<file path="config.mk">
export PLATFORM = ihp-sg13g2
export DESIGN_NAME = pipe_fetch_decode
export DESIGN_NICKNAME = d
export VERILOG_FILES = /design/src/rtl/pipe_fetch_decode.sv
export SDC_FILE = /design/constraint.sdc
export NUM_CORES = 1
export LEC_CHECK = 0
export ABC_AREA = 1
export BUFFER_PORTS_ARGS = -buffer_cell sg13g2_buf_4
export CELL_PAD_IN_SITES_DETAIL_PLACEMENT = 1
export CELL_PAD_IN_SITES_GLOBAL_PLACEMENT = 1
export CORE_MARGIN = 20
export CORE_UTILIZATION = 44
export CTS_CLUSTER_DIAMETER = 100
export CTS_CLUSTER_SIZE = 7
export DETAILED_ROUTE_END_ITERATION = 8
export PLACE_DENSITY_LB_ADDON = 0.05
export SETUP_SLACK_MARGIN = 0.05
export SLEW_MARGIN = 20
export SYNTH_ARGS = -nofsm -noshare
export SYNTH_HDL_FRONTEND = slang
export SYNTH_SLANG_ARGS = --single-unit
</file>
<file path="constraint.sdc">
create_clock -name clk -period 1.9 [get_ports clk]
set_clock_uncertainty 0.05 [all_clocks]
set_input_delay 0.19 -clock clk [delete_from_list [all_inputs] [get_ports clk]]
set_output_delay 0.19 -clock clk [all_outputs]
set_load 0.01 [all_outputs]
</file>
<file path="src/rtl/pipe_fetch_decode.sv">
// Fetch and decode front end: registered pc, one decode register, one-cycle branch/JR
// resolution with a 3-cycle squash window. Optional JR decode is enabled with `define JR_EN.
`timescale 1ns/1ps
module pipe_fetch_decode #(
  parameter logic [2:0] ALU_ADD = 3'b010,
  parameter logic [2:0] ALU_SUB = 3'b011
) (
  input  logic        clk,
  input  logic        reset,
  input  logic [31:0] instr,
  output logic [8:0]  pc,
  output logic        halted,
  input  logic        execCFlag,
  input  logic        execNFlag,
  input  logic        execVFlag,
  input  logic        execZFlag,
  input  logic [8:0]  execRfRdData0Short,
  output logic [15:0] decodeImmediate,
  output logic [4:0]  decodeRfRdAdrx0,
  output logic [4:0]  decodeRfRdAdrx1,
  output logic [4:0]  decodeRfWrAdrx,
  output logic [2:0]  decodeAluCtl,
  output logic        decodeRfWriteEn,
  output logic        decodeAluBusBSel,
  output logic        decodeDmemResultSel,
  output logic        decodeRegDest,
  output logic        dmemWriteEn,
  output logic        doBranch3Held
);

  localparam logic [2:0] OP_NOP    = 3'b000;
  localparam logic [2:0] OP_RTYPE  = 3'b001;
  localparam logic [2:0] OP_ITYPE  = 3'b010;
  localparam logic [2:0] OP_LOAD   = 3'b011;
  localparam logic [2:0] OP_STORE  = 3'b100;
  localparam logic [2:0] OP_BRANCH = 3'b101;
  localparam logic [2:0] OP_JR     = 3'b110;
  localparam logic [2:0] OP_HALT   = 3'b111;

  logic [31:0] d_instr;
  logic [8:0]  d_pc;
  logic [2:0]  op;
  logic [2:0]  fn;

  logic        pend_valid;
  logic        pend_jr;
  logic [2:0]  pend_fn;
  logic [8:0]  pend_target;
  logic [1:0]  hold_cnt;

  logic        squash;
  logic        decode_branch;
  logic        decode_jr;
  logic        decode_halt;
  logic        cond_met;
  logic        take;
  logic        halt_now;
  logic [8:0]  branch_target;

  assign op            = d_instr[31:29];
  assign fn            = d_instr[28:26];
  assign doBranch3Held = (hold_cnt != 2'd0);
  assign squash        = doBranch3Held | halted;

  assign decode_branch = (op == OP_BRANCH) & ~squash;
  assign decode_halt   = (op == OP_HALT) & ~squash;
`ifdef JR_EN
  assign decode_jr     = (op == OP_JR) & ~squash;
`else
  assign decode_jr     = 1'b0;
`endif

  // 9-bit offset is already sign-correct modulo 512, so no explicit extension is needed.
  assign branch_target = d_pc + 9'd1 + d_instr[8:0];

  always_comb begin
    cond_met = 1'b0;
    case (pend_fn)
      3'b000:  cond_met = 1'b1;
      3'b001:  cond_met = execZFlag;
      3'b010:  cond_met = ~execZFlag;
      3'b011:  cond_met = execNFlag;
      3'b100:  cond_met = ~execNFlag;
      3'b101:  cond_met = execCFlag;
      3'b110:  cond_met = execVFlag;
      default: cond_met = 1'b0;
    endcase
  end

  assign take     = pend_valid & (pend_jr | cond_met);
  // A resolving taken branch wins over a HALT sitting in decode.
  assign halt_now = decode_halt & ~take;

  always_ff @(posedge clk) begin
    if (reset) begin
      pc          <= 9'd0;
      d_pc        <= 9'd0;
      d_instr     <= 32'h0;
      pend_valid  <= 1'b0;
      pend_jr     <= 1'b0;
      pend_fn     <= 3'b000;
      pend_target <= 9'd0;
      hold_cnt    <= 2'd0;
      halted      <= 1'b0;
    end else begin
      pend_valid  <= decode_branch | decode_jr;
      pend_jr     <= decode_jr;
      pend_fn     <= fn;
      pend_target <= decode_jr ? execRfRdData0Short : branch_target;

      if (take) begin
        hold_cnt <= 2'd3;
      end else if (hold_cnt != 2'd0) begin
        hold_cnt <= hold_cnt - 2'd1;
      end

      if (take) begin
        pc <= pend_target;
      end else if (!(halted || halt_now)) begin
        pc <= pc + 9'd1;
      end

      if (take || !(halted || halt_now)) begin
        d_instr <= instr;
        d_pc    <= pc;
      end

      halted <= halted | halt_now;
    end
  end

  assign decodeImmediate = d_instr[15:0];
  assign decodeRfRdAdrx0 = d_instr[25:21];
  assign decodeRfRdAdrx1 = d_instr[20:16];
  assign decodeRfWrAdrx  = d_instr[15:11];

  always_comb begin
    decodeAluCtl        = 3'b000;
    decodeRfWriteEn     = 1'b0;
    decodeAluBusBSel    = 1'b0;
    decodeDmemResultSel = 1'b0;
    decodeRegDest       = 1'b0;
    dmemWriteEn         = 1'b0;
    if (!squash) begin
      case (op)
        OP_RTYPE: begin
          decodeAluCtl    = fn;
          decodeRfWriteEn = 1'b1;
          decodeRegDest   = 1'b1;
        end
        OP_ITYPE: begin
          decodeAluCtl     = fn;
          decodeRfWriteEn  = 1'b1;
          decodeAluBusBSel = 1'b1;
        end
        OP_LOAD: begin
          decodeAluCtl        = ALU_ADD;
          decodeRfWriteEn     = 1'b1;
          decodeAluBusBSel    = 1'b1;
          decodeDmemResultSel = 1'b1;
        end
        OP_STORE: begin
          decodeAluCtl     = ALU_ADD;
          decodeAluBusBSel = 1'b1;
          dmemWriteEn      = 1'b1;
        end
        OP_BRANCH: decodeAluCtl = ALU_SUB;
        // NOP, JR and HALT drive no datapath controls.
        default: decodeAluCtl = 3'b000;
      endcase
    end
  end

endmodule

</file>
==> out/metrics.cfg, run 1 <==
[logic_synthesis]
netlist.area_leader.share=0.530
yosys_register_bits=66
syn_avg_cell_area_um2=14.7
ys_dominant_reg_cell=dfrbpq_1
synthMostInstantiatedCell=dfrbpq_1
synth_cell_type_count=24
synthesis.yosys.warnings=1
ys_seq_area_frac=0.530
synthTopCellsByCount=66 x dfrbpq_1, 62 x a21oi_1, 59 x inv_1
synth_largest_area_cell=dfrbpq_1
synth.cell_area_mm2=0.00610
netlist_instances=416
post_synth_main_area_contributors=dfrbpq_1 53%, a21oi_1 9.2%, o21ai_1 8.5%

[grt]
grt_use_total=0.0788
grt_antenna_before_repair=0
wire_length_of_the_first_global_routing_pass_mm=21.6
grt_start_max_net_pins=17
grt_pass1_vias=3311
global_route.overflow_total=0

[route]
wl_per_cell_um=22.7
wl_metal4_um=180
drc_violations_left=0
dr.max_layer_used=Metal5
via_count_normalized_by_instance_count=5.07
vias=3066
drt_first_iter_violations=110
postRouteAntennaNets=0
length_of_routed_wiring_on_metal2_mm=8.36
detailroute.wirelength.metal3_mm=5.20
detail_route.wirelength_mm=13.8
detailedRoute.firstPassIterationCount=4

[floorplan]
die_area_mm2=0.0249
dieHeight_um=158
io_pins=97
dieWidth_um=158
rows=30
core_area_mm2=0.0133
initial_core_util=0.459
taps=0

[worst_setup_path]
cp_cell_sequence=inv_1 > a21oi_1 > nor3_1 > nor2_1 > o21ai_1 > nand2_2 > o21ai_1 > buf_1 > buf_2 > buf_1 > o21ai_1 > a21oi_1
timing.critical_path.max_delay_family=buffers and inverters
cpMaxStageDelayCell=buf_1
setup.worst_path.start_class=flip-flop
timing.rr.start=pend_fn[2]
r2r-end=d_instr[10]
cp.buffers_inverters=4
timing.setup.critical_path_class=reg -> reg
worst-r2r-setup-slack_ns=0.23
most_frequent_cell_on_the_critical_path=o21ai_1
worstPathRequired_ns=2.06
worstPathArrival_ns=1.83
critPathCaptureType=flip-flop
worstSetupEndpoint=d_instr[10]
setup.worst_path.start=pend_fn[2]
critPathMaxFanout=8
crit_cells=12
timing.critical_path.slowest_cell_delay_ns=0.20
reg2reg_depth=12

[final_layout]
final_antenna_diode_count=0
final_net_count=640
final_cell_count_no_fill=605
final_layout_size_suffix_gt1_frac=0.192
syn2layout_area_growth_pct=39.8

[cts]
maximum_root_to_sink_buffer_count=2
clock_latency_ns=0.34
tritoncts_num_sinks=66
clock_tree.root_cell=buf_4
cts_tree=built
cts-buffers-inserted=17
worst_setup_hold_path_clk_slew_ns=0.03
htree_levels=4
postCtsSetupRepairBufs=0

[sta]
timing.final.crit_share=0.879
timing.setup.tns_ns=0
drv_fanout=1
worst_pin_slew_ns=0.337
finalWorstPathRequiredPeriod_ns=1.67
slew_headroom=0.866
hold_viol=0
final-setup-viol-count=0
timing_max_transition_violations_final=0
fmax_ghz=0.599
rsz_0062_raised_after_global_routing=no

[status]
violations_in_the_final_reports=fanout limit
status=finished, violations left

[pwr]
maximum_vdd_drop_v=0.00570
p_leak_nw=294
cellPowerDensity_mw_per_mm2=398
share_clk_of_total_power=0.317
internal-power_mw=2.79
p_sw_frac=0.179
total_switching_power_mw=0.606
power.combinational.fraction=0.095
pwr-share-seq=0.588

[job]
drv.max_cap_violation_count=0

[placed_design]
placed_wire_length_estimate_after_detailed_placement_mm=10.2
dp.cells=548
last_weighted_congestion_value_of_the_routability_driven_placer=0.527
numPortBuffers=87

[worst_hold_path]
whs_path_depth=3
hold_path.class=in -> reg

==> power by group through the flow <==
stage | Combinational (mW) | Clock, mW | Sequential (mW)
floorplan | 0.151 | 0 | 2.00
global placement | 0.271 | 0 | 2.01
detailed placement | 0.281 | 0 | 2.01
CTS | 0.313 | 1.10 | 2.00
global route | 0.357 | 1.16 | 2.00
finish | 0.321 | 1.08 | 2.00
==> placed cells by master, fill, tap and decap left out, drive strengths merged <==
cell type and n:
a22oi 3, dfrbpq 66, xnor2 3, nand2 46, a21oi 62, buf 135
tiehi 66, nand2b 8, and3 2, o21ai 57, nor2 23, xor2 1
nand3 17, nor2b 6, nor3 9, dlygate4sd3 26, inv 75
==> layer usage <==
layer / vias up / GRT usage
Metal2: 1343 / 0.219
Metal4: 4 / 0.000934
Metal5: - / 0
Metal1: 1669 / -
Metal3: 50 / 0.108
==> registers in the layout, indices dropped and copies added, names as in the netlist <==
| register | cells |
|---|---|
| pend_fn | 3 |
| pend_target | 9 |
| pc | 9 |
| halted | 1 |
| hold_cnt | 2 |
| pend_valid | 1 |
| d_instr | 32 |
| d_pc | 9 |
==> worst register-to-register path, delay by kind of cell (launching register included) <==
| family | cells | stage delay [ns] |
|---|---|---|
| flip-flops | 1 | 0.19 |
| AND/OR/NAND/NOR | 3 | 0.27 |
| buffers and inverters | 4 | 0.59 |
| AO/OA/AOI/OAI | 5 | 0.44 |
==> repair_timing <==
item                                   4_1_cts  5_1_grt
hold buffers                                24        2
endpoints found under the hold margin       24        2
setup endpoints to repair                    0        1
gates resized for setup                      0        1
==> logic make-up after synthesis <==
group,share of synthesized area
other,0.00119
AOI/OAI and AO/OA,0.182
buffers and inverters,0.126
and+or+nand+nor,0.151
xor gates and xnor gates,0.00952
DFF,0.530
==> per-stage QoR <==
step	setup WS, ns	total power, mW	instance area, um2	hold slack, ns	util
final	0.230	3.39	8530	0.0129	0.642
after global routing	0.0653	3.52	8530	0.00414	0.642
after CTS	0.196	3.41	8490	0.000911	0.639
after detailed placement	0.171	2.29	7630	0.226	0.574
after global placement	0.255	2.28	7630	0.228	0.574
after floorplan	0.742	2.15	6570	0.209	-
==> how the worst min path moves through the flow <==
stage	startpoint	endpoint	slack, ns
global route	instr[29]	d_instr[29]	0.004
global placement	d_instr[27]	pend_fn[1]	0.23
finish	instr[5]	d_instr[5]	0.01
floorplan	d_instr[26]	pend_fn[0]	0.21
detailed placement	d_instr[27]	pend_fn[1]	0.23
CTS	instr[30]	d_instr[30]	0.0009
==> area by class of cell <==
cell class | instances | area (um2)
inverter | 61 | 336
clock buffer | 17 | 392
sequential | 66 | 3230
tie | 66 | 479
multi-input combinational | 237 | 2100
clock inverter | 14 | 76.2
fill | 900 | 4750
timing repair buffer | 144 | 1910
(Power assumes the default switching activity.)
==> inputs of run 2 (changes only) <==
Settings changed: CORE_ASPECT_RATIO from default to 1.5, GPL_ROUTABILITY_DRIVEN from default to 0, SKIP_LAST_GASP from default to 1.
==> run 2 against run 1 <==
Net effect: the flow still finishes with violations (fanout limit); count of clock-buffer cells in the layout did not move; largest cell class unchanged; critical path depth fell by 4; wire length fell by 5.4%; critical endpoint is now decodeAluCtl[2]; sequential share of layout area barely moved; worst setup slack improved by 0.030 ns; final cell count fell by 3.8%; design area barely moved; clock power rose by 66%; first-iteration DRC count rose by 5.5%; register-to-register slack improved by 0.06 ns; hold slack barely moved.
==> out/metrics.cfg, run 2 (synthesis gave the netlist of run 1 again) <==
[status]
status=finished, violations left  ; unchanged
violations_in_the_final_reports=fanout limit  ; unchanged

[cts]
resize_count_post_cts=0  ; unchanged
tritoncts_num_sinks=66  ; unchanged
htree_levels=4  ; unchanged
clock_tree.root_cell=buf_8  ; was buf_4
cts-buffers-inserted=17  ; unchanged
maximum_root_to_sink_buffer_count=2  ; unchanged
cts_tree=built  ; unchanged
clock_latency_ns=0.29  ; was 0.34 ns
worst_setup_hold_path_clk_slew_ns=0.03  ; about the same

[sta]
rsz_0062_raised_after_global_routing=no  ; unchanged
timing.setup.tns_ns=0  ; unchanged
fmax_ghz=0.610  ; was 0.599 GHz
drv_fanout=1  ; unchanged
slew_headroom=0.869  ; was 0.866
timing_max_transition_violations_final=0  ; unchanged
final-setup-viol-count=0  ; unchanged
hold_viol=0  ; unchanged
timing.final.crit_share=0.863  ; was 0.879
finalWorstPathRequiredPeriod_ns=1.64  ; was 1.67 ns
worst_pin_slew_ns=0.328  ; was 0.337 ns

[grt]
global_route.overflow_total=0  ; unchanged
grt_start_max_net_pins=17  ; unchanged
grt_use_total=0.0748  ; was 0.0788
grt_antenna_before_repair=0  ; unchanged
wire_length_of_the_first_global_routing_pass_mm=20.5  ; was 21.6 mm
grt_pass1_vias=3096  ; was 3,311

[route]
drt_first_iter_violations=116  ; was 110
drc_violations_left=0  ; unchanged
via_count_normalized_by_instance_count=4.99  ; was 5.07
detailedRoute.firstPassIterationCount=4  ; unchanged
postRouteAntennaNets=0  ; unchanged
wl_per_cell_um=22.4  ; was 22.7 um
detail_route.wirelength_mm=13.0  ; was 13.8 mm
vias=2905  ; was 3,066

[worst_setup_path]
cp_cell_sequence=nor2_1 > inv_1 > nor2_1 > inv_1 > nor3_1 > inv_1 > nor3_1 > buf_4  ; was inv_1 > a21oi_1 > nor3_1 > nor2_1 > o21ai_1 > nand2_2 > o21ai_1 > buf_1 > buf_2 > buf_1 > o21ai_1 > a21oi_1
worst-r2r-setup-slack_ns=0.29  ; was 0.23 ns
critPathMaxFanout=3  ; was 8
reg2reg_depth=8  ; was 12
cpMaxStageDelayCell=nor3_1  ; was buf_1
critPathCaptureType=output port  ; was flip-flop
most_frequent_cell_on_the_critical_path=inv_1  ; was o21ai_1
worstPathRequired_ns=1.66  ; was 2.06 ns
worstPathArrival_ns=1.40  ; was 1.83 ns
timing.critical_path.max_delay_family=simple AND/OR/NAND/NOR gates  ; was buffers and inverters
r2r-end=d_instr[31]  ; was d_instr[10]
timing.rr.start=d_instr[30]  ; was pend_fn[2]
timing.setup.critical_path_class=reg -> out  ; was reg -> reg
timing.critical_path.slowest_cell_delay_ns=0.20  ; about the same
cp.buffers_inverters=4  ; unchanged
setup.worst_path.start_class=flip-flop  ; unchanged

[final_layout]
final_cell_count_no_fill=582  ; was 605
fin_area_mm2=0.00852  ; was 0.00853 mm2
final_antenna_diode_count=0  ; unchanged
final.fill_count=892  ; was 900
layout_commonest_cell=buf_4  ; unchanged
syn2layout_area_growth_pct=39.7  ; was 39.8%
final_net_count=617  ; was 640
registers.top_by_ff_count=d_instr  ; unchanged
layout.cells.most_common_list=87 x buf_4, 73 x inv_1, 66 x dfrbpq_1, 66 x tiehi, 62 x a21oi_1  ; was 88 x buf_4, 73 x inv_1, 66 x dfrbpq_1, 66 x tiehi, 62 x a21oi_1
fin_util=0.638  ; was 0.642
largest_register_ff_count=32  ; unchanged
final_layout_size_suffix_gt1_frac=0.198  ; was 0.192

[pwr]
p_sw_frac=0.169  ; was 0.179
power.combinational.fraction=0.071  ; was 0.095
p_leak_nw=309  ; was 294 nW
cellPowerDensity_mw_per_mm2=478  ; was 398 mW/mm2
share_clk_of_total_power=0.439  ; was 0.317
pwr-share-seq=0.490  ; was 0.588
internal-power_mw=3.39  ; was 2.79 mW
maximum_vdd_drop_v=0.00428  ; was 0.00570 V
total_switching_power_mw=0.689  ; was 0.606 mW
design_power_total_mw=4.08  ; was 3.39 mW

[placed_design]
dp.cells=546  ; was 548
place_area_mm2=0.00762  ; was 0.00763 mm2
placed_wire_length_estimate_after_detailed_placement_mm=10.3  ; was 10.2 mm
numPortBuffers=87  ; unchanged

[worst_hold_path]
whs_path_depth=3  ; unchanged
worstHoldEndpoint=d_instr[25]  ; was d_instr[5]
hold_path.class=in -> reg  ; unchanged
worstHoldStart=instr[25]  ; was instr[5]

[floorplan]
io_pins=97  ; unchanged
core_area_mm2=0.0134  ; was 0.0133 mm2
dieWidth_um=136  ; was 158 um
rows=37  ; was 30
dieHeight_um=184  ; was 158 um
die_area_mm2=0.0251  ; was 0.0249 mm2
taps=0  ; unchanged
initial_core_util=0.457  ; was 0.459

[job]
drv.max_cap_violation_count=0  ; unchanged

run 2: changes by cell type in the layout (fill, tap and decap cells not counted):
cell	delta
nor3_2	-1
nor3_1	+1
dlygate4sd3_1	-21
buf_4	-1
buf_8	-15
buf_1	-2
buf_16	+16
run 2: timing repair:
item,in CTS,in global routing
hold buffers,4,1
hold endpoints to repair,4,1
setup buffers,0,0
run 2: worst max path at each step:
stage | depth (start not counted) | from | to
CTS | 8 | hold_cnt[0] | decodeAluCtl[2]
detailed placement | 13 | execZFlag | d_instr[31]
finish | 8 | hold_cnt[0] | decodeAluCtl[2]
floorplan | 9 | pc[0] | pc[8]
global placement | 13 | execZFlag | d_instr[29]
global route | 12 | pend_fn[2] | d_instr[31]
run 2: worst min-delay path: stages:
cell,delay [ns]
buf_4,0.06
inv_1,0.03
a21oi_1,0.05
run 2: routing by layer:
| metal | track usage | vias to the layer above | part of all wire | wire [um] |
|---|---|---|---|---|
| Metal1 | - | 1618 | - | - |
| Metal2 | 0.203 | 1266 | 0.62 | 8010 |
| Metal3 | 0.106 | 21 | 0.38 | 4940 |
| Metal4 | 0 | 0 | 0.0048 | 63 |
| Metal5 | 0 | - | 0 | 0 |
run 2: area by class of cell:
| type | count | area [um2] | area share |
|---|---|---|---|
| clock buffers | 17 | 749 | 0.0879 |
| tie cells | 66 | 479 | 0.0562 |
| multi-input cells | 237 | 2090 | 0.245 |
| repair buffers | 121 | 1560 | 0.183 |
| flip-flops and latches | 66 | 3230 | 0.379 |
| inverters | 61 | 336 | 0.0394 |
| clock inverters | 14 | 76.2 | 0.00894 |
run 2: per-stage QoR:
stage / setup WS (ns) / hold WS, ns
after global routing: 0.0546 / 0.00184
after CTS: 0.263 / 0.00100
final: 0.260 / 0.0134
after detailed placement: 0.251 / 0.236
after global placement: 0.319 / 0.226
after floorplan: 0.742 / 0.209
run 2: power by group through the flow:
| stage | clock [mW] | sequential, mW | combinational [mW] |
|---|---|---|---|
| detailed placement | 0 | 2.01 | 0.281 |
| finish | 1.79 | 2.00 | 0.289 |
| CTS | 1.82 | 2.00 | 0.290 |
| floorplan | 0 | 2.00 | 0.151 |
| global placement | 0 | 2.01 | 0.273 |
| global route | 1.88 | 2.00 | 0.322 |
==> inputs of run 3 (changes only) <==
Settings changed: CORE_MARGIN 20 to 24, GPL_TIMING_DRIVEN from default to 0.
==> run 3 against run 2 <==
Net effect: maximum frequency is 2.8% lower; non-clock buffer count is 38 higher; count of clock-buffer cells in the layout stayed put; the flow still finishes with violations (fanout limit); via count is 9.4% higher; sequential cell count stayed put; final cell count is 6.5% higher.
==> out/metrics.cfg, run 3 (synthesis gave the netlist of run 1 again) <==
[route]
vias=3178  ; was 2,905
via_count_normalized_by_instance_count=5.13  ; was 4.99
wl_per_cell_um=25.5  ; was 22.4 um
detail_route.wirelength_mm=15.8  ; was 13.0 mm
drc_violations_left=0  ; unchanged
drt_first_iter_violations=172  ; was 116
postRouteAntennaNets=0  ; unchanged
detailedRoute.firstPassIterationCount=5  ; was 4

[sta]
timing.final.crit_share=0.888  ; was 0.863
timing_max_transition_violations_final=0  ; unchanged
postLayoutSetupSlackWorst_ns=0.213  ; was 0.260 ns
drv_fanout=1  ; unchanged
hold_viol=0  ; unchanged
worst_pin_slew_ns=0.242  ; was 0.328 ns
final-setup-viol-count=0  ; unchanged
timing.setup.tns_ns=0  ; unchanged
finalWorstPathRequiredPeriod_ns=1.69  ; was 1.64 ns
slew_headroom=0.904  ; was 0.869
rsz_0062_raised_after_global_routing=no  ; unchanged
fmax_ghz=0.593  ; was 0.610 GHz

[status]
status=finished, violations left  ; unchanged
violations_in_the_final_reports=fanout limit  ; unchanged

[worst_hold_path]
worstHoldStart=instr[0]  ; was instr[25]
hold_path.class=in -> reg  ; unchanged

[pwr]
internal-power_mw=3.40  ; was 3.39 mW
total_switching_power_mw=0.717  ; was 0.689 mW
power.combinational.fraction=0.078  ; was 0.071
maximum_vdd_drop_v=0.00751  ; was 0.00428 V
pwr-share-seq=0.484  ; was 0.490
design_power_total_mw=4.12  ; was 4.08 mW
cellPowerDensity_mw_per_mm2=466  ; was 478 mW/mm2
p_leak_nw=290  ; was 309 nW
p_sw_frac=0.174  ; was 0.169
share_clk_of_total_power=0.438  ; was 0.439

[final_layout]
layout_commonest_cell=buf_4  ; unchanged
final_layout_size_suffix_gt1_frac=0.205  ; was 0.198
largest_register_ff_count=32  ; unchanged
layout.cells.most_common_list=88 x buf_4, 73 x inv_1, 66 x dfrbpq_1, 66 x tiehi, 62 x a21oi_1  ; was 87 x buf_4, 73 x inv_1, 66 x dfrbpq_1, 66 x tiehi, 62 x a21oi_1
syn2layout_area_growth_pct=45.0  ; was 39.7%
final_antenna_diode_count=0  ; unchanged
final_net_count=655  ; was 617
registers.top_by_ff_count=d_instr  ; unchanged

[cts]
tritoncts_num_sinks=66  ; unchanged
postCtsSetupRepairBufs=0  ; unchanged
cts_tree=built  ; unchanged
maximum_root_to_sink_buffer_count=2  ; unchanged
clock_latency_ns=0.29  ; about the same
clock_tree.root_cell=buf_8  ; unchanged
cts-buffers-inserted=17  ; unchanged
worst_setup_hold_path_clk_slew_ns=0.03  ; about the same
htree_levels=4  ; unchanged

[job]
drv.max_cap_violation_count=0  ; unchanged

[grt]
wire_length_of_the_first_global_routing_pass_mm=24.5  ; was 20.5 mm
grt_pass1_vias=3383  ; was 3,096
grt_start_max_net_pins=17  ; unchanged
global_route.overflow_total=0  ; unchanged
grt_use_total=0.0799  ; was 0.0748
grt_antenna_before_repair=0  ; unchanged

[worst_setup_path]
critPathCaptureType=flip-flop  ; was output port
timing.setup.critical_path_class=reg -> reg  ; was reg -> out
worstPathArrival_ns=1.80  ; was 1.40 ns
timing.rr.start=pend_fn[2]  ; was d_instr[30]
setup.worst_path.start_class=flip-flop  ; unchanged
worstPathRequired_ns=2.01  ; was 1.66 ns
setup.worst_path.start=pend_fn[2]  ; was hold_cnt[0]
critPathMaxFanout=8  ; was 3

[floorplan]
dieWidth_um=144  ; was 136 um
rows=37  ; unchanged
taps=0  ; unchanged
initial_core_util=0.454  ; was 0.457
core_area_mm2=0.0134  ; about the same
io_pins=97  ; unchanged
dieHeight_um=192  ; was 184 um
die_area_mm2=0.0277  ; was 0.0251 mm2

[placed_design]
placed_wire_length_estimate_after_detailed_placement_mm=12.6  ; was 10.3 mm
pre_cts_slack_ns=0.0435  ; was 0.251 ns
numPortBuffers=86  ; was 87

[run 3: per-layer routing]
layer   global-route usage  wire length [um]  part of all wire  vias to the layer above
Metal5                   0                 0                 0                        -
Metal3               0.101              5710              0.36                       59
Metal4             0.00250               342             0.022                        0
Metal2               0.234              9770              0.62                     1418
Metal1                   -                 -                 -                     1701
[run 3: final timing paths]
path	endpoint	slack, ns	cells past startpoint
worst max-delay path	d_instr[22]	0.21	12
worst min-delay path	d_instr[0]	0.009	3
worst max register to register	d_instr[22]	0.21	12
worst min register to register	pend_fn[0]	0.24	2
[run 3: timing repair]
| action | in CTS | in global routing |
|---|---|---|
| hold buffers | 3 | 1 |
| setup endpoints to repair | 3 | 7 |
| endpoints found under the hold margin | 3 | 1 |
| gates resized for setup | 1 | 1 |
[run 3: final cells by class]
type / instances / area [um2]
plain buffers: 51 / 432
clock buffers: 17 / 749
clock inverters: 14 / 76.2
fillers: 903 / 4580
inverters: 61 / 336
multi-input cells: 237 / 2090
flip-flops and latches: 66 / 3230
tie cells: 66 / 479
repair buffers: 108 / 1450
[run 3: stage by stage]
step	cells	hold WS, ns	utilization	cell area [um2]
after global placement	567	0.228	0.582	7820
after global routing	620	0.00522	0.659	8850
after floorplan	481	0.209	-	6570
final	620	0.00908	0.659	8850
after CTS	619	0.000545	0.657	8830
after detailed placement	585	0.240	0.592	7950
[run 3: power groups by stage]
stage / logic [mW] / clock network, mW / registers, mW
after detailed placement: 0.314 / 0 / 2.01
after global routing: 0.357 / 1.88 / 2.00
after CTS: 0.322 / 1.82 / 2.00
final: 0.321 / 1.80 / 2.00
after global placement: 0.297 / 0 / 2.01
after floorplan: 0.151 / 0 / 2.00
[run 3: critical path, stage by stage (launching register included)]
cell and delay (ns):
dfrbpq_1 0.20, inv_1 0.05, nor2_1 0.06, a22oi_1 0.07, o21ai_1 0.17, nand2_2 0.11
o21ai_1 0.06, buf_2 0.13, buf_8 0.09, buf_2 0.14, buf_2 0.13, buf_1 0.18
a21oi_1 0.11
